The PDK used here is ASAP7 with modified .lib files: the timing, capacitance and power values were changed, while the .lef, .gds and wire RC files are unchanged. All results below are for the modified .lib, and differ from what the original PDK gives.

### src/rtl/cache_write_scheduler_pkg.sv
// Shared port indices, default widths and small helpers for the cache write scheduler.
// Used by the top level and by the reusable rr_arbiter4.
package cache_write_scheduler_pkg;

    localparam int NUM_PORTS          = 4;
    localparam int PORT_NORTH         = 0;
    localparam int PORT_SOUTH         = 1;
    localparam int PORT_EAST          = 2;
    localparam int PORT_WEST          = 3;

    localparam int DEFAULT_ADDR_WIDTH = 8;
    localparam int DEFAULT_DATA_WIDTH = 32;
    localparam int DEFAULT_DEPTH      = 4;

    typedef logic [1:0] port_idx_t;

    // Encode a one-hot (or zero) port vector; zero maps to the north port.
    function automatic port_idx_t onehot_to_idx(input logic [NUM_PORTS-1:0] oh);
        port_idx_t idx;
        idx = port_idx_t'(PORT_NORTH);
        unique case (oh)
            4'b0010: idx = port_idx_t'(PORT_SOUTH);
            4'b0100: idx = port_idx_t'(PORT_EAST);
            4'b1000: idx = port_idx_t'(PORT_WEST);
            default: idx = port_idx_t'(PORT_NORTH);
        endcase
        return idx;
    endfunction

endpackage

### src/rtl/cache_write_scheduler_rr_arbiter4.sv
// Four-way round-robin arbiter: grants the first requester found scanning
// ptr, ptr+1, ... mod 4. Purely combinational and reusable for router outputs.
module rr_arbiter4
    import cache_write_scheduler_pkg::*;
(
    input  logic [NUM_PORTS-1:0] req,
    input  logic [1:0]           ptr,
    output logic [NUM_PORTS-1:0] grant
);

    port_idx_t scan_idx;
    logic      found;

    always_comb begin
        grant    = '0;
        found    = 1'b0;
        scan_idx = ptr;
        for (int k = 0; k < NUM_PORTS; k++) begin
            scan_idx = ptr + port_idx_t'(k);
            if (!found && req[scan_idx]) begin
                grant[scan_idx] = 1'b1;
                found           = 1'b1;
            end
        end
    end

endmodule

### src/rtl/cache_write_scheduler.sv
// Round-robin write scheduler: four router ports share one cache-bank write port via a FIFO.
// Optional read-after-write hazard detection is enabled with `define CACHE_WSCHED_HAZARD_EN.
module cache_write_scheduler
    import cache_write_scheduler_pkg::*;
#(
    parameter int ADDR_WIDTH = DEFAULT_ADDR_WIDTH,
    parameter int DATA_WIDTH = DEFAULT_DATA_WIDTH,
    parameter int DEPTH      = DEFAULT_DEPTH,
    parameter int PTR_WIDTH  = $clog2(DEPTH)
) (
    input  logic                            clk,
    input  logic                            reset,
    input  logic [NUM_PORTS-1:0]            wrReq,
    input  logic [NUM_PORTS*ADDR_WIDTH-1:0] wrAddr,
    input  logic [NUM_PORTS*DATA_WIDTH-1:0] wrData,
    output logic [NUM_PORTS-1:0]            wrGrant,
    output logic                            cacheWrite,
    output logic [ADDR_WIDTH-1:0]           cacheWriteAddr,
    output logic [DATA_WIDTH-1:0]           cacheWriteData,
    input  logic                            cacheReady,
    output logic [PTR_WIDTH:0]              fifoCount,
    output logic                            fifoFull,
    output logic                            fifoEmpty,
    input  logic [ADDR_WIDTH-1:0]           rdAddr,
    output logic                            rdHazard
);

    localparam logic [PTR_WIDTH:0] FULL_COUNT = (PTR_WIDTH+1)'(DEPTH);

    logic [PTR_WIDTH-1:0]  wr_ptr_q, wr_ptr_d;
    logic [PTR_WIDTH-1:0]  rd_ptr_q, rd_ptr_d;
    logic [PTR_WIDTH:0]    count_q,  count_d;
    port_idx_t             rr_ptr_q, rr_ptr_d;

    logic [ADDR_WIDTH-1:0] addr_mem_q [DEPTH];
    logic [DATA_WIDTH-1:0] data_mem_q [DEPTH];

    logic [NUM_PORTS-1:0]  arb_grant;
    logic [NUM_PORTS-1:0]  grant;
    port_idx_t             grant_idx;
    logic                  push;
    logic                  pop;
    logic                  full;
    logic                  empty;
    logic [ADDR_WIDTH-1:0] push_addr;
    logic [DATA_WIDTH-1:0] push_data;

    rr_arbiter4 u_arb (
        .req   (wrReq),
        .ptr   (rr_ptr_q),
        .grant (arb_grant)
    );

    // A full FIFO blocks grants even when a pop happens this cycle; the slot frees next cycle.
    always_comb begin
        full      = (count_q == FULL_COUNT);
        empty     = (count_q == '0);
        grant     = (reset || full) ? '0 : arb_grant;
        grant_idx = onehot_to_idx(grant);
        push      = |grant;
        pop       = !empty && cacheReady;
        push_addr = wrAddr[int'(grant_idx)*ADDR_WIDTH +: ADDR_WIDTH];
        push_data = wrData[int'(grant_idx)*DATA_WIDTH +: DATA_WIDTH];
    end

    always_comb begin
        wr_ptr_d = wr_ptr_q;
        rd_ptr_d = rd_ptr_q;
        count_d  = count_q;
        rr_ptr_d = rr_ptr_q;
        if (push) begin
            wr_ptr_d = wr_ptr_q + PTR_WIDTH'(1);
            rr_ptr_d = grant_idx + port_idx_t'(1);
        end
        if (pop) begin
            rd_ptr_d = rd_ptr_q + PTR_WIDTH'(1);
        end
        unique case ({push, pop})
            2'b10:   count_d = count_q + (PTR_WIDTH+1)'(1);
            2'b01:   count_d = count_q - (PTR_WIDTH+1)'(1);
            default: count_d = count_q;
        endcase
    end

    always_ff @(posedge clk) begin
        if (reset) begin
            wr_ptr_q <= '0;
            rd_ptr_q <= '0;
            count_q  <= '0;
            rr_ptr_q <= '0;
        end else begin
            wr_ptr_q <= wr_ptr_d;
            rd_ptr_q <= rd_ptr_d;
            count_q  <= count_d;
            rr_ptr_q <= rr_ptr_d;
        end
    end

    // Storage carries no reset; push is already suppressed while reset is high.
    always_ff @(posedge clk) begin
        if (push) begin
            addr_mem_q[wr_ptr_q] <= push_addr;
            data_mem_q[wr_ptr_q] <= push_data;
        end
    end

    always_comb begin
        wrGrant        = grant;
        cacheWrite     = !empty;
        cacheWriteAddr = empty ? '0 : addr_mem_q[rd_ptr_q];
        cacheWriteData = empty ? '0 : data_mem_q[rd_ptr_q];
        fifoCount      = count_q;
        fifoFull       = full;
        fifoEmpty      = empty;
    end

`ifdef CACHE_WSCHED_HAZARD_EN
    logic [PTR_WIDTH-1:0] entry_offset;
    logic                 hazard;

    // An entry is live when its distance from the head is below the stored count.
    always_comb begin
        hazard       = 1'b0;
        entry_offset = '0;
        for (int i = 0; i < DEPTH; i++) begin
            entry_offset = PTR_WIDTH'(i) - rd_ptr_q;
            if (({1'b0, entry_offset} < count_q) && (addr_mem_q[i] == rdAddr)) begin
                hazard = 1'b1;
            end
        end
    end

    assign rdHazard = hazard;
`else
    logic unused_rd_addr;
    assign unused_rd_addr = ^rdAddr;
    assign rdHazard       = 1'b0;
`endif

endmodule

### config.mk
export PLATFORM = asap7
export DESIGN_NAME = cache_write_scheduler
export DESIGN_NICKNAME = d
export VERILOG_FILES = /design/src/rtl/cache_write_scheduler_pkg.sv /design/src/rtl/cache_write_scheduler_rr_arbiter4.sv /design/src/rtl/cache_write_scheduler.sv
export SDC_FILE = /design/constraint.sdc
export NUM_CORES = 1
export LEC_CHECK = 0
export BUFFER_PORTS_ARGS = -buffer_cell BUFx2_ASAP7_75t_R
export CAP_MARGIN = 25
export CORE_UTILIZATION = 55
export CORNER = WC
export DETAILED_ROUTE_END_ITERATION = 12
export PLACE_DENSITY = 0.81
export SYNTH_ARGS = -nofsm -noshare
export SYNTH_HDL_FRONTEND = slang
export SYNTH_SLANG_ARGS = --single-unit
export WC_NLDM_LIB_FILES = /design/modified/asap7sc7p5t_AO_RVT_SS_nldm_211120.lib /design/modified/asap7sc7p5t_INVBUF_RVT_SS_nldm_220122.lib /design/modified/asap7sc7p5t_OA_RVT_SS_nldm_211120.lib /design/modified/asap7sc7p5t_SIMPLE_RVT_SS_nldm_211120.lib /design/modified/asap7sc7p5t_SEQ_RVT_SS_nldm_220123.lib
### constraint.sdc
# times in ps, capacitances in fF
create_clock -name clk -period 770 [get_ports clk]
set_input_delay 38.5 -clock clk [delete_from_list [all_inputs] [get_ports clk]]
set_output_delay 38.5 -clock clk [all_outputs]
set_load 2 [all_outputs]
### asap7_excerpts/config.mk
# Some lines of asap7/config.mk
# The design's config.mk overrides what is set with ?=.
export DONT_USE_CELLS          = *x1p*_ASAP7* *xp*_ASAP7*
export DONT_USE_CELLS          += SDF* ICG*
export IO_PLACER_H             ?= M4
export IO_PLACER_V             ?= M5
export MIN_ROUTING_LAYER       ?= M2
export MIN_CLK_ROUTING_LAYER   ?= M4
export MAX_ROUTING_LAYER       ?= M7
### asap7_excerpts/tech.lef
# Some lines of asap7/lef/asap7_tech_1x_201209.lef
LAYER M1
  TYPE ROUTING ;
  DIRECTION VERTICAL ;
  PITCH 0.036 ;
  WIDTH 0.018 ;
END M1
LAYER M2
  TYPE ROUTING ;
  DIRECTION HORIZONTAL ;
  WIDTH 0.018 ;
  PITCH 0.045 0.036 ;
END M2
LAYER M3
  TYPE ROUTING ;
  DIRECTION VERTICAL ;
  PITCH 0.036 ;
  WIDTH 0.018 ;
END M3
LAYER M4
  TYPE ROUTING ;
  DIRECTION HORIZONTAL ;
  PITCH 0.048 ;
  WIDTH 0.024 ;
END M4
LAYER M5
  TYPE ROUTING ;
  DIRECTION VERTICAL ;
  PITCH 0.048 ;
  WIDTH 0.024 ;
END M5
LAYER M6
  TYPE ROUTING ;
  DIRECTION HORIZONTAL ;
  PITCH 0.064 ;
  WIDTH 0.032 ;
END M6
LAYER M7
  TYPE ROUTING ;
  DIRECTION VERTICAL ;
  PITCH 0.064 ;
  WIDTH 0.032 ;
  TYPE ROUTING ;
  DIRECTION VERTICAL ;
END M7
# Some lines of asap7/lef/asap7sc7p5t_28_R_1x_220121a.lef
SITE asap7sc7p5t
  CLASS CORE ;
  SIZE 0.054 BY 0.270 ;
END asap7sc7p5t
### asap7_excerpts/setRC.tcl
# Some lines of asap7/setRC.tcl
# kohm/um and fF/um, for estimates until the routed wires are extracted.
set_layer_rc -layer M2 -resistance 4.62311E-02 -capacitance 1.84542E-01
set_layer_rc -layer M3 -resistance 3.63251E-02 -capacitance 1.53955E-01
set_layer_rc -layer M4 -resistance 2.03083E-02 -capacitance 1.89434E-01
set_layer_rc -layer M5 -resistance 1.93005E-02 -capacitance 1.71593E-01
set_layer_rc -layer M6 -resistance 1.18619E-02 -capacitance 1.76146E-01
set_layer_rc -layer M7 -resistance 1.25311E-02 -capacitance 1.47030E-01
set_wire_rc -signal -resistance 3.23151E-02 -capacitance 1.73323E-01
set_wire_rc -clock -resistance 5.13971E-02 -capacitance 1.44549E-01
### asap7_excerpts/modified/cells.lib
/* modified .lib (not the original values) */
/* Excerpt of the modified library that the flow read. Cells: for some kinds of gate, the type with
   the most total area after synthesis (run 1). Some cells of the worst setup path after synthesis
   (run 1) are included. Delay tables are given for some arcs of that path, cut to the rows and
   columns near its slews and loads. The other tables are samples, cut to their first index points.
   All files have the units and conditions of the first. Everything else is left out. */
/* /design/modified/asap7sc7p5t_AO_RVT_SS_nldm_211120.lib (modified) */
library (asap7sc7p5t_AO_RVT_SS_nldm_211120) {
  delay_model : table_lookup;
  capacitive_load_unit (1,ff);
  leakage_power_unit : "1pW";
  time_unit : "1ps";
  voltage_unit : "1V";
  nom_voltage : 0.63;
  lu_table_template (delay_template_7x7_x1) {
    variable_1 : input_net_transition;
    variable_2 : total_output_net_capacitance;
  }
  power_lut_template (power_template_7x7_x1) {
    variable_1 : input_transition_time;
    variable_2 : total_output_net_capacitance;
  }
  cell (AO21x1_ASAP7_75t_R) {
    area : 0.08748;
    leakage_power () {
      value : 1132.85;
    }
    pin (Y) {
      direction : output;
      function : "(A1 * A2) + (B)";
      timing () {
        related_pin : "A1";
        timing_sense : positive_unate;
        timing_type : combinational;
        cell_rise (delay_template_7x7_x1) {
          index_1 ("40, 80");
          index_2 ("0.72, 1.44");
          values ( \
            "51.7823, 60.136", \
            "62.0575, 70.5208" \
          );
        }
      }
      internal_power () {
        related_pin : "B";
        when : "(!A1 * !A2)";
        rise_power (power_template_7x7_x1) {
          index_1 ("5, 10");
          index_2 ("0.72, 1.44");
          values ( \
            "0.0933012, 0.0963619", \
            "0.0905985, 0.0937777" \
          );
        }
      }
    }
    pin (A1) {
      direction : input;
      capacitance : 0.380734;
    }
    pin (A2) {
      direction : input;
      capacitance : 0.390906;
    }
    pin (B) {
      direction : input;
      capacitance : 0.391564;
    }
  }
}
/* /design/modified/asap7sc7p5t_INVBUF_RVT_SS_nldm_220122.lib (modified) */
library (asap7sc7p5t_INVBUF_RVT_SS_nldm_211120) {
  lu_table_template (delay_template_7x7_x1) {
    variable_1 : input_net_transition;
    variable_2 : total_output_net_capacitance;
  }
  cell (BUFx2_ASAP7_75t_R) {
    area : 0.0729;
    leakage_power () {
      value : 1659.59;
    }
    pin (Y) {
      direction : output;
      function : "A";
    }
    pin (A) {
      direction : input;
      capacitance : 0.511565;
    }
  }
  cell (BUFx6f_ASAP7_75t_R) {
    area : 0.1458;
    pin (Y) {
      direction : output;
      function : "A";
      timing () {
        related_pin : "A";
        timing_sense : positive_unate;
        timing_type : combinational;
        cell_fall (delay_template_7x7_x1) {
          index_1 ("10, 20, 40");
          index_2 ("2.88, 5.76, 11.52");
          values ( \
            "34.4421, 38.9546, 46.5484", \
            "39.1792, 43.7818, 51.4598", \
            "48.5368, 53.1708, 60.8086" \
          );
        }
      }
    }
    pin (A) {
      direction : input;
      capacitance : 1.13043;
    }
  }
  cell (INVx1_ASAP7_75t_R) {
    area : 0.04374;
    leakage_power () {
      value : 671.8;
    }
    pin (Y) {
      direction : output;
      function : "!A";
      timing () {
        related_pin : "A";
        timing_sense : negative_unate;
        timing_type : combinational;
        cell_rise (delay_template_7x7_x1) {
          index_1 ("5, 10");
          index_2 ("0.72, 1.44");
          values ( \
            "16.1957, 23.836", \
            "19.08, 26.7729" \
          );
        }
      }
    }
    pin (A) {
      direction : input;
      capacitance : 0.405136;
    }
  }
}
/* /design/modified/asap7sc7p5t_OA_RVT_SS_nldm_211120.lib (modified) */
library (asap7sc7p5t_OA_RVT_SS_nldm_211120) {
  lu_table_template (delay_template_7x7_x1) {
    variable_1 : input_net_transition;
    variable_2 : total_output_net_capacitance;
  }
  cell (OA211x2_ASAP7_75t_R) {
    area : 0.11664;
    leakage_power () {
      value : 2110.04;
    }
    pin (Y) {
      direction : output;
      function : "(A1 * B * C) + (A2 * B * C)";
      timing () {
        related_pin : "A1";
        timing_sense : positive_unate;
        timing_type : combinational;
        cell_rise (delay_template_7x7_x1) {
          index_1 ("5, 10, 20");
          index_2 ("1.44, 2.88");
          values ( \
            "56.7508, 66.5376", \
            "58.8321, 68.5949", \
            "63.274, 73.0653" \
          );
        }
      }
    }
    pin (A1) {
      direction : input;
      capacitance : 0.37559;
    }
    pin (A2) {
      direction : input;
      capacitance : 0.399564;
    }
    pin (B) {
      direction : input;
      capacitance : 0.302902;
    }
    pin (C) {
      direction : input;
      capacitance : 0.311379;
    }
  }
}
/* /design/modified/asap7sc7p5t_SIMPLE_RVT_SS_nldm_211120.lib (modified) */
library (asap7sc7p5t_SIMPLE_RVT_SS_nldm_211120) {
  lu_table_template (delay_template_7x7_x1) {
    variable_1 : input_net_transition;
    variable_2 : total_output_net_capacitance;
  }
  power_lut_template (power_template_7x7_x1) {
    variable_1 : input_transition_time;
    variable_2 : total_output_net_capacitance;
  }
  cell (AND2x2_ASAP7_75t_R) {
    area : 0.08748;
    leakage_power () {
      value : 1987.44;
    }
    pin (Y) {
      direction : output;
      function : "(A * B)";
      timing () {
        related_pin : "A";
        timing_sense : positive_unate;
        timing_type : combinational;
        cell_fall (delay_template_7x7_x1) {
          index_1 ("40, 80, 160, 320");
          index_2 ("1.44, 2.88");
          values ( \
            "47.8119, 53.1611", \
            "61.5174, 67.1319", \
            "79.9483, 86.1114", \
            "104.843, 111.782" \
          );
        }
      }
    }
    pin (A) {
      direction : input;
      capacitance : 0.371422;
    }
    pin (B) {
      direction : input;
      capacitance : 0.407022;
    }
  }
  cell (NAND2x1_ASAP7_75t_R) {
    area : 0.08748;
    leakage_power () {
      value : 540.547;
    }
    pin (Y) {
      direction : output;
      function : "(!A) + (!B)";
      timing () {
        related_pin : "A";
        timing_sense : negative_unate;
        timing_type : combinational;
        cell_rise (delay_template_7x7_x1) {
          index_1 ("5, 10, 20");
          index_2 ("0.72, 1.44");
          values ( \
            "26.5693, 34.9941", \
            "29.4877, 37.9848", \
            "35.7671, 44.2126" \
          );
        }
      }
    }
    pin (A) {
      direction : input;
      capacitance : 0.767666;
    }
    pin (B) {
      direction : input;
      capacitance : 0.767289;
    }
  }
  cell (NOR2x1_ASAP7_75t_R) {
    area : 0.08748;
    leakage_power () {
      value : 892.67;
    }
    pin (Y) {
      direction : output;
      function : "(!A * !B)";
      internal_power () {
        related_pin : "B";
        rise_power (power_template_7x7_x1) {
          index_1 ("5, 10, 20");
          index_2 ("0.72, 1.44");
          values ( \
            "0.213085, 0.216186", \
            "0.207372, 0.211092", \
            "0.202763, 0.205789" \
          );
        }
      }
    }
    pin (A) {
      direction : input;
      capacitance : 0.911999;
    }
    pin (B) {
      direction : input;
      capacitance : 0.926984;
    }
  }
  cell (NOR2x2_ASAP7_75t_R) {
    area : 0.1458;
    pin (Y) {
      direction : output;
      function : "(!A * !B)";
      timing () {
        related_pin : "B";
        timing_sense : negative_unate;
        timing_type : combinational;
        cell_rise (delay_template_7x7_x1) {
          index_1 ("40, 80, 160");
          index_2 ("11.52, 23.04");
          values ( \
            "67.9185, 112.611", \
            "83.4892, 128.382", \
            "107.863, 160.009" \
          );
        }
      }
    }
    pin (A) {
      direction : input;
      capacitance : 1.75583;
    }
    pin (B) {
      direction : input;
      capacitance : 1.8694;
    }
  }
  cell (OR2x2_ASAP7_75t_R) {
    area : 0.08748;
    leakage_power () {
      value : 974.927;
    }
    pin (Y) {
      direction : output;
      function : "(A) + (B)";
    }
    pin (A) {
      direction : input;
      capacitance : 0.345315;
    }
    pin (B) {
      direction : input;
      capacitance : 0.355379;
    }
  }
  cell (OR3x2_ASAP7_75t_R) {
    area : 0.10206;
    pin (Y) {
      direction : output;
      function : "(A) + (B) + (C)";
      timing () {
        related_pin : "B";
        timing_sense : positive_unate;
        timing_type : combinational;
        cell_fall (delay_template_7x7_x1) {
          index_1 ("5, 10, 20");
          index_2 ("2.88, 5.76");
          values ( \
            "100.517, 117.607", \
            "102.489, 119.662", \
            "106.087, 123.246" \
          );
        }
      }
    }
    pin (A) {
      direction : input;
      capacitance : 0.40131;
    }
    pin (B) {
      direction : input;
      capacitance : 0.371395;
    }
    pin (C) {
      direction : input;
      capacitance : 0.392956;
    }
  }
  cell (TIELOx1_ASAP7_75t_R) {
    area : 0.04374;
    leakage_power () {
      value : 1.05467;
    }
    pin (L) {
      direction : output;
      function : "0";
    }
  }
  cell (XNOR2x2_ASAP7_75t_R) {
    area : 0.16038;
    leakage_power () {
      value : 2263.17;
    }
    pin (Y) {
      direction : output;
      function : "(A * B) + (!A * !B)";
      timing () {
        related_pin : "A";
        timing_sense : positive_unate;
        timing_type : combinational;
        when : "B";
        cell_rise (delay_template_7x7_x1) {
          index_1 ("5, 10, 20");
          index_2 ("1.44, 2.88");
          values ( \
            "61.2292, 72.5291", \
            "63.7703, 75.0741", \
            "68.7785, 80.0616" \
          );
        }
      }
    }
    pin (A) {
      direction : input;
      capacitance : 0.649578;
    }
    pin (B) {
      direction : input;
      capacitance : 0.61833;
    }
  }
}
/* /design/modified/asap7sc7p5t_SEQ_RVT_SS_nldm_220123.lib (modified) */
library (asap7sc7p5t_SEQ_RVT_SS_nldm_220123) {
  lu_table_template (delay_template_7x7) {
    variable_1 : input_net_transition;
    variable_2 : total_output_net_capacitance;
  }
  power_lut_template (passive_power_template_7x1) {
    variable_1 : input_transition_time;
  }
  cell (DFFHQNx1_ASAP7_75t_R) {
    area : 0.2916;
    leakage_power () {
      value : 1605.6;
    }
    pin (QN) {
      direction : output;
      function : "IQN";
      timing () {
        related_pin : "CLK";
        timing_sense : non_unate;
        timing_type : rising_edge;
        cell_fall (delay_template_7x7) {
          index_1 ("5, 10");
          index_2 ("2.88, 5.76");
          values ( \
            "121.041, 146.554", \
            "123.482, 149.003" \
          );
        }
      }
    }
    pin (CLK) {
      direction : input;
      capacitance : 0.464504;
      internal_power () {
        when : "(!D * !QN)";
        fall_power (passive_power_template_7x1) {
          index_1 ("5, 10");
          values ( \
            "0.374581, 0.372835" \
          );
        }
      }
    }
    pin (D) {
      direction : input;
      capacitance : 0.545715;
    }
    ff (IQN,IQNN) {
      clocked_on : "CLK";
      next_state : "!D";
    }
  }
}
Results with the modified .lib:
# --- The excerpt's cells in the synthesized netlist (run 1) ---
synth_cells_by_type:
  columns: ["lib_cell", "count", "area_um2"]
  rows:
  - ["DFFHQNx1", 171, 49.864]
  - ["AO21x1", 167, 14.609]
  - ["NOR2x1", 167, 14.609]
  - ["BUFx2", 181, 13.195]
  - ["OA211x2", 81, 9.448]
  - ["NAND2x1", 85, 7.436]
  - ["INVx1", 93, 4.068]
  - ["AND2x2", 8, 0.700]
  - ["XNOR2x2", 3, 0.481]
  - ["BUFx6f", 3, 0.437]
  - ["NOR2x2", 2, 0.292]
  - ["OR2x2", 2, 0.175]
  - ["OR3x2", 1, 0.102]
  - ["TIELOx1", 1, 0.044]
  - ["other types (17)", 215, 26.827]
  - ["all cells", 1180, 142.286]

# --- Slew, load and delay along the worst setup path after synthesis (run 1) ---
# Ideal clock, no wire load.
synth_launch:
  path_type: "reg2reg"
  launch_clock_arrival_ps: 0.0
synth_path_arcs:
  columns: ["lib_cell", "pins", "edge_in_out", "input_transition_ps", "load_fF", "cell_delay_ps"]
  rows:
  - ["DFFHQNx1", "CLK -> QN", "rise -> fall", 0.0, 3.66, 125.5]
  - ["AND2x2", "A -> Y", "fall -> fall", 83.4, 1.57, 62.8]
  - ["AO21x1", "A2 -> Y", "fall -> fall", 21.3, 1.13, 56.7]
  - ["BUFx6f", "A -> Y", "fall -> fall", 31.4, 4.09, 46.5]
  - ["OR3x2", "B -> Y", "fall -> fall", 19.9, 4.56, 116.1]
  - ["NOR2x2", "B -> Y", "fall -> rise", 67.0, 11.76, 79.4]
  - ["BUFx2", "A -> Y", "rise -> rise", 118.0, 3.85, 85.0]
  - ["AO21x1", "A1 -> Y", "rise -> rise", 49.3, 0.59, 52.7]
  - ["BUFx3", "A -> Y", "rise -> rise", 26.3, 0.55, 36.6]
synth_capture:
  arrival_ps: 661.2
  required_ps: 732.0
  slack_ps: 70.7

Results with the modified .lib:
==> results of run 1 <==
[per-layer routing]
layer	vias to the layer above	global-route usage	part of all wire
M6	0	0	0
M4	114	0.0399	0.13
M2	5355	0.237	0.37
M5	0	0.0289	0.035
M1	4064	-	-
M7	-	0	0
M3	688	0.203	0.46
[power by group]
part / total [uW] / switching [uW] / leakage [uW] / internal (uW)
clock: 154 / 86.7 / 0.0962 / 67.5
sequential: 326 / 47.7 / 0.267 / 278
combinational: 318 / 122 / 0.999 / 195
total: 798 / 256 / 1.36 / 540
[worst max-delay path, stage by stage (launching register included)]
cell and delay [ps]:
DFFHQNx3 197, BUFx10 108, NAND2x1 46, OA211x2 71, OA21x2 53, BUFx2 50
[sequential cells by signal (all words and copies together) (netlist names), named ones only]
signal	cells
data_mem_q	128
addr_mem_q	32
rd_ptr_q	2
rr_ptr_q	2
wr_ptr_q	2
fifoCount	3
[layout by cell type, fill, tap and decap left out, drive strengths merged, types with 2 or more instances in the layout]
master	instances
BUF	355
DFFHQN	171
NOR2	169
AO21	167
INV	102
NAND2	85
OA211	81
OA21	43
OA22	40
OA222	40
AND2	8
AND3	8
CKINVDC	7
AOI21	5
OAI21	4
XNOR2	3
OR3	3
OR2	2
OA31	2
[stage by stage]
step                cell area, um2  hold slack, ps  instances  setup TNS, ps  power (uW)
finish                         158            14.6       1418              0         798
global route                   158            6.72       1418          -54.1         830
CTS                            157            7.39       1418              0         801
detailed placement             144            89.4       1291              0         641
global placement               144            90.2       1291              0         637
floorplan                      142            29.6       1180              0         652
[logic make-up after synthesis]
kind of cell / Yosys count / synth area share
AND/OR/NAND/NOR: 277 / 0.171
flip-flops: 171 / 0.350
XOR/XNOR: 3 / 0.00338
other: 1 / 0.000307
AO/OA/AOI/OAI: 384 / 0.303
buffers and inverters: 344 / 0.172
[repair_timing]
item                                   in CTS  in global routing
setup buffers                               4                  0
setup endpoints to repair                  36                 73
endpoints found under the hold margin     171                  0
gates resized for setup                     1                 10
hold buffers                               91                  0
[final cells by class]
type                            count  area (um2)  share of cell area
Clock buffer                       18        3.48              0.0221
Sequential cell                   171        49.9               0.316
Inverter                           95        4.26              0.0270
Clock inverter                     14        3.22              0.0204
Multi-Input combinational cell    664        68.0               0.431
Tie cell                            1      0.0437            0.000277
Timing Repair Buffer              337        25.4               0.161
Tap cell                          118        3.44              0.0218
[path summary, 6_finish.rpt]
kind	startpoint	to	slack, ps
worst max-delay path	flop	cacheWriteData[14]	22
worst min-delay path	wrReq[3]	wr_ptr_q[0]	15
worst max register to register	rr_ptr_q[1]	data_mem_q[1][13]	31
worst min register to register	wr_ptr_q[0]	wr_ptr_q[0]	145
==> results.md, run 1 <==
- Status: finished clean
- WHS Path Cells: 5
- Final hold violation count: 0
- Post-synth top cells: BUFx2, DFFHQNx1, AO21x1, NOR2x1, INVx1
- Max Cap Viol: 0
- Setup crit start kind: flop
- Post-Route WL: 2820 um
- Site Rows: 59
- Initial DRC Count: 354
- Post-synth top area share: 0.350
- Leakage: 1.36 uW
- Setup Skew: 12.6 ps
- HPWL after DPL: 1840 um
- Crit end category: output port
- CTS tree: built
- Pwr per Cell Area: 5060 mW/mm2
- Gr usage total: 0.104
- Area Growth Syn to Fin: 10.9%
- Syn Nets: 1355
- RSZ-0062 raised after global routing: yes
- Via/cell ratio: 7.21
- DR vias: 10200
- R2r worst-path depth: 8
- Peak VDD IR: 1.88 mV
- IO Pins: 226
- Worst slack, placed: 37.7 ps
- Gate Count Post-Synth: 1180
- Avg Cell Area, Syn: 0.121 um2
- Worst-path fanout max: 45
- Number of buffers created by CTS: 17
- Full die area: 327 um2
- CTS sink cnt: 171
- CP required: 732 ps
- Fmax: 1340 MHz
- Post-synth top flop: DFFHQNx1
- Post-synth top area cell: DFFHQNx1
- Ys async rst share: 0
- Most numerous cell in the Yosys netlist: BUFx2
- Netlist cell types: 31
- DRC violations left: 0
- WS Path Type: flop to output port
- Finished Core Util: 0.618
- Die H: 18.1 um
- GPL Wtd Cong: 0.554
- IO Port Bufs: 216
- Relative slew slack: 0.158
- Pre-antenna DRT Iters: 4
- Mapped cell area: 142 um2
- Clk Latency, worst-skew pair: 179 ps
- Total core area: 255 um2
- DR WL M4: 379 um
- Initial core utilization: 0.557
- Final ANT Viol Nets: 0
- Crit share post-route: 0.972
- Final setup viols: 0
- Worst Slack Setup Final: 21.5 ps
- Hold Path Class: input pin to flop
- Share of layout cells above drive strength 1: 0.461
- Routed len/inst: 1.99 um
- Crit path DAT: 710 ps
- Max Slew Vio Count: 0
- M2 WL: 1030 um
- Root buffer cell: BUFx4
- Vias in the first global route: 9586
- Tmin final: 748 ps
- Synth warn: 1
- Final #Nets: 1462
- # diodes: 0
- H-Tree Depth: 4
- Least-Margin Pin Slew: 269 ps
- Die width: 18.1 um
- Global-route wire length before repair: 4460 um
- GRT overflow: 0
- Worst-path clk slew: 37 ps
- Largest net degree at the start of global routing: 53
- M3 wire length: 1300 um
- CTS max path bufs: 2
- Top cells by area, synth: DFFHQNx1, AO21x1, NOR2x1, BUFx2, OA211x2
- Seq/Total Area, Yosys: 0.350
- Seq cells post-synth: 171
- Fillers: 1302
(Power assumes the default switching activity.)
==> run 2, diff against run 1 <==
BUFFER_PORTS_ARGS = unset   (was -buffer_cell BUFx2_ASAP7_75t_R)
DONT_BUFFER_PORTS = 1   (was unset)
PLACE_DENSITY = 0.73   (was 0.81)
Results with the modified .lib:
==> results.md, run 2 (synthesized netlist as in run 1, its figures left out) <==
- Status: finished clean
- Sequential power share: 0.408 (about the same)
- Worst setup startpoint: rr_ptr_q[1]
- Placed instance count: 1075 (-17%)
- Net Switching: 261 uW (+1.8%)
- DR WL M4: 345 um (-9.0%)
- Tmin final: 751 ps (+2.12 ps)
- IO Port Bufs: 0 (-100%)
- Die H: 18.1 um (unchanged)
- Area Growth Syn to Fin: 5.63%
- Peak VDD IR: 2.89 mV (+53%)
- GPL Wtd Cong: 0.532 (-4.1%)
- Worst Slack Setup Final: 19.4 ps (-2.12 ps)
- Setup Skew: 13.7 ps (+1.11 ps)
- WS Path Type: flop to flop
- CTS tree: built
- RSZ-0062 raised after global routing: no
- # diodes: 0 (unchanged)
- Routed len/inst: 2.20 um (+11%)
- Final Non-Filler Cells: 1304 (-8.0%)
- Gr usage total: 0.105 (+0.000885)
- Largest net degree at the start of global routing: 56 (+5.7%)
- Final setup viols: 0 (unchanged)
- Fin Hold WS: 9.02 ps (-5.63 ps)
- Share of layout cells above drive strength 1: 0.410 (-0.0510)
- Via/cell ratio: 7.41 (+2.8%)
- Sw Ratio: 0.328 (+0.00665)
- Worst slack, placed: 50.3 ps (+12.6 ps)
- R2R Path Start: rr_ptr_q[1]
- Worst Min Path Start: wrData[51]
- Top reg by flops: data_mem_q
- Global-route wire length before repair: 4420 um (-0.83%)
- Max Cap Viol: 0 (unchanged)
- Hold Path Class: input pin to flop
- Post-Route WL: 2870 um (+1.7%)
- CP required: 938 ps (+207 ps)
- GRT overflow: 0 (unchanged)
- Total core area: 255 um2 (unchanged)
- Root buffer cell: BUFx4
- Final ANT Viol Nets: 0 (unchanged)
- Crit end category: flop
- Crit share post-route: 0.975 (+0.00275)
- Die width: 18.1 um (unchanged)
- Clk Latency, worst-skew pair: 183 ps (+4 ps)
- Pwr per Cell Area: 5300 mW/mm2 (+4.7%)
- DRC violations left: 0 (unchanged)
- Least-Margin Pin Slew: 240 ps (-29.0 ps)
- Combinational share of power: 0.385 (-0.013)
- HPWL after DPL: 1720 um (-6.2%)
- Pre-antenna DRT Iters: 4 (unchanged)
- DR vias: 9664 (-5.4%)
- Vias in the first global route: 9186 (-4.2%)
- Multi-input gate area: 68.0 um2 (unchanged)
- M3 wire length: 1320 um (+1.5%)
- Fmax: 1330 MHz (-0.28%)
- Final hold violation count: 0 (unchanged)
- IO Pins: 226 (unchanged)
- Initial DRC Count: 246 (-31%)
- Site Rows: 59 (unchanged)
- CTS sink cnt: 171 (unchanged)
- Crit path DAT: 919 ps (+209 ps)
- Setup crit start kind: flop
- FF/Latch Area: 49.9 um2 (unchanged)
- Number of buffers created by CTS: 17 (unchanged)
- Full die area: 327 um2 (unchanged)
- Clock power frac: 0.207 (+0.014)
- H-Tree Depth: 4 (unchanged)
- Most frequent cells in the layout: BUFx2, DFFHQNx1, NOR2x1
- Final #Nets: 1348 (-7.8%)
- Largest register FFs: 128 (unchanged)
- Max Slew Vio Count: 0 (unchanged)
- Leakage: 1.26 uW (-7.4%)
- Fillers: 1219 (-6.4%)
- Worst-path fanout max: 41 (-8.9%)
- Internal: 534 uW (-1.2%)
- Relative slew slack: 0.249 (+0.0906)
- Fin Setup TNS: 0 ps (unchanged)
- Worst-path clk slew: 41 ps (+3 ps)
- Initial core utilization: 0.557 (unchanged)
- CTS max path bufs: 2 (unchanged)
- M2 WL: 1050 um (+1.4%)
- Leading cell type in the layout, fill and taps excluded: BUFx2
[run 2: changes by cell type in the layout (fill, tap and decap cells not counted), moves of 2 or more]
cell,before,now
CKINVDCx6p67,3,1
BUFx6f,1,6
BUFx2,317,201
CKINVDCx12,0,2
BUFx4f,5,3
INVx5,5,2
[run 2: layer usage]
layer | up-vias | GRT usage | part of all wire
M7 | - | 0 | 0
M6 | 0 | 0 | 0
M5 | 0 | 0.0365 | 0.052
M4 | 154 | 0.0358 | 0.12
M3 | 635 | 0.207 | 0.46
M2 | 5039 | 0.234 | 0.37
M1 | 3836 | - | -
[run 2: final cells by class]
class,instances,share of cell area
Tap cell,118,0.0229
Sequential cell,171,0.332
Timing Repair Buffer,223,0.115
Clock inverter,15,0.0262
Inverter,95,0.0284
Multi-Input combinational cell,664,0.452
Tie cell,1,0.000291
Clock buffer,17,0.0224
[run 2: path summary, 6_finish.rpt]
| path | depth (start not counted) | slack, ps | endpoint |
|---|---|---|---|
| setup reg to reg | 7 | 19 | data_mem_q[0][12] |
| setup / recovery | 7 | 19 | data_mem_q[0][12] |
| hold / removal | 4 | 9 | data_mem_q[1][19] |
| hold reg to reg | 2 | 151 | data_mem_q[3][15] |
[run 2: critical path, stage by stage, from the launching register on]
cell,delay (ps)
DFFHQNx1,142
AO21x1,74
AO221x2,95
BUFx4,122
OA22x2,97
OA222x2,83
BUFx2,57
AO21x1,56
[run 2: power groups by stage]
stage	Combinational (uW)	Clock (uW)	Sequential [uW]
CTS	306	167	326
detailed placement	285	0	333
global placement	282	0	333
finish	306	165	325
global route	324	174	330
floorplan	323	0	329
[run 2: stage by stage]
| stage | util | total power [uW] | area [um2] |
|---|---|---|---|
| after floorplan | - | 652 | 142 |
| after global placement | 0.502 | 615 | 128 |
| after detailed placement | 0.502 | 618 | 128 |
| after CTS | 0.585 | 798 | 150 |
| after global routing | 0.588 | 828 | 150 |
| final | 0.588 | 796 | 150 |
[run 2: repair_timing]
item | CTS | global route
hold buffers | 188 | 5
endpoints found under the setup margin | 36 | 177
gates resized for setup | 6 | 8
pin swaps | 0 | 1
hold endpoints to repair | 171 | 8
setup buffers | 1 | 3
==> run 3, diff against run 2 <==
SETUP_SLACK_MARGIN = 50.0   (was unset)
clock period = 800 ps   (was 770 ps; I/O delays follow)
Results with the modified .lib:
==> results.md, run 3 (synthesized netlist as in run 1, its figures left out) <==
- Largest net degree at the start of global routing: 53 (-5.4%)
- Root buffer cell: BUFx4
- CTS max path bufs: 2 (unchanged)
- Vias in the first global route: 9184 (-0.022%)
- Initial DRC Count: 210 (-15%)
- Gr usage total: 0.108 (+0.00372)
- RSZ-0062 raised after global routing: no
- Die width: 18.1 um (unchanged)
- Max Cap Viol: 0 (unchanged)
- IO Port Bufs: 0 (unchanged)
- CTS sink cnt: 171 (unchanged)
- Hold Path Class: input pin to flop
- Share of layout cells above drive strength 1: 0.435 (+0.0251)
- CP required: 944 ps (+6 ps)
- Peak VDD IR: 1.98 mV (-31%)
- Routed len/inst: 2.21 um (+0.37%)
- WS Path Type: flop to flop
- Clk Latency, worst-skew pair: 178 ps (-4 ps)
- Initial core utilization: 0.557 (unchanged)
- Fin Hold WS: 6.18 ps (-2.84 ps)
- Pwr per Cell Area: 4890 mW/mm2 (-7.7%)
- Fin Setup TNS: 0 ps (unchanged)
- Final ANT Viol Nets: 0 (unchanged)
- Reg2reg end: data_mem_q[1][9]
- Least-Margin Pin Slew: 218 ps (-22.6 ps)
- DR vias: 9912 (+2.6%)
- # diodes: 0 (unchanged)
- Worst Min Path Start: wrData[91]
- Setup crit start kind: flop
- Tmin final: 730 ps (-20.8 ps)
- Max Slew Vio Count: 0 (unchanged)
- Placed instance count: 1076 (+0.093%)
- Full die area: 327 um2 (unchanged)
- Worst-path clk slew: 38 ps (-3 ps)
- Worst setup startpoint: rr_ptr_q[1]
- Crit share post-route: 0.912 (-0.0625)
- CP endpoint: data_mem_q[1][9]
- Die H: 18.1 um (unchanged)
- Fmax: 1370 MHz (+2.8%)
- CTS tree: built
- Setup slack, reg-to-reg: 70 ps (+51 ps)
- IO Pins: 226 (unchanged)
- DRC violations left: 0 (unchanged)
- Relative slew slack: 0.319 (+0.0707)
- Overall power: 748 uW (-6.0%)
- Site Rows: 59 (unchanged)
- GPL Wtd Cong: 0.522 (-1.7%)
- Via/cell ratio: 7.32 (-1.3%)
- Final Non-Filler Cells: 1355 (+3.9%)
- Final hold violation count: 0 (unchanged)
- Top reg by flops: data_mem_q
- Post-Route WL: 2990 um (+4.3%)
- Pre-antenna DRT Iters: 4 (unchanged)
- Final setup viols: 0 (unchanged)
- R2r worst-path depth: 8 (+1)
- HPWL after DPL: 1730 um (+0.41%)
- Leading cell type in the layout, fill and taps excluded: BUFx2
- GRT overflow: 0 (unchanged)
- Global-route wire length before repair: 4550 um (+3.0%)
- Leakage: 1.30 uW (+3.0%)
- Most frequent cells in the layout: BUFx2, DFFHQNx1, NOR2x1
- Crit path DAT: 874 ps (-45 ps)
- Worst-path fanout max: 23 (-44%)
- Final #Nets: 1400 (+3.9%)
- Number of buffers created by CTS: 17 (unchanged)
- Total core area: 255 um2 (unchanged)
- Crit end category: flop
- Area Growth Syn to Fin: 7.58%
- Status: finished clean
- Largest register FFs: 128 (unchanged)
- Setup Skew: 12.7 ps (-1.04 ps)
- R2R Path Start: rr_ptr_q[1]
- H-Tree Depth: 4 (unchanged)
==> run 3: cell types whose count changed in the layout (fill, tap and decap cells not counted), sizes merged <==
cell     previous run  this run
BUF               240       294
CKINVDC             8         5
==> run 3: layout make-up <==
class | instances | area (um2)
Sequential cell | 171 | 49.9
Timing Repair Buffer | 275 | 21.4
Clock buffer | 19 | 3.60
Fill cell | 1233 | 102
Inverter | 95 | 4.27
Multi-Input combinational cell | 664 | 68.0
Tap cell | 118 | 3.44
Clock inverter | 12 | 2.42
Tie cell | 1 | 0.0437
==> run 3: power breakdown <==
group          internal (uW)  switching (uW)  total [uW]  leakage (uW)
sequential               268            45.6         314         0.267
clock                   64.1            80.6         145        0.0910
combinational            175             114         290         0.941
==> run 3: how the worst min path moves through the flow <==
stage | to | cells after the start
3_5_place_dp | fifoCount[1] | 1
2_1_floorplan | fifoCount[1] | 1
3_3_place_gp | fifoCount[1] | 1
5_1_grt | data_mem_q[0][27] | 3
6_report | data_mem_q[0][27] | 3
4_1_cts | data_mem_q[3][8] | 3
==> run 3: worst max-delay path, stage by stage, from the launching register on <==
cell and delay, ps:
DFFHQNx1 124, BUFx3 63, AO21x1 53, AO221x2 95, INVx2 31, OA31x2 73
BUFx4f 70, OA222x2 111, AO21x1 59
==> run 3: repair_timing <==
action / in CTS / in global routing
setup buffers: 2 / 6
setup endpoints to repair: 38 / 175
hold buffers: 223 / 17
endpoints found under the hold margin: 171 / 31
pin swaps: 0 / 1
gates resized for setup: 7 / 11
==> run 3: per-stage QoR <==
stage,area [um2],utilization,setup slack [ps]
after global placement,129,0.503,81.1
final,153,0.599,70.2
after global routing,153,0.599,46.4
after CTS,151,0.592,50.7
after floorplan,142,-,101
after detailed placement,129,0.503,77.2
==> run 3: per-layer routing <==
| metal | part of all wire | wire [um] | up-vias | GRT usage |
|---|---|---|---|---|
| M4 | 0.10 | 308 | 151 | 0.0306 |
| M3 | 0.47 | 1410 | 670 | 0.216 |
| M5 | 0.046 | 136 | 0 | 0.0334 |
| M1 | - | - | 3939 | - |
| M6 | 0 | 0 | 0 | 0 |
| M2 | 0.38 | 1130 | 5152 | 0.250 |
| M7 | 0 | 0 | - | 0 |
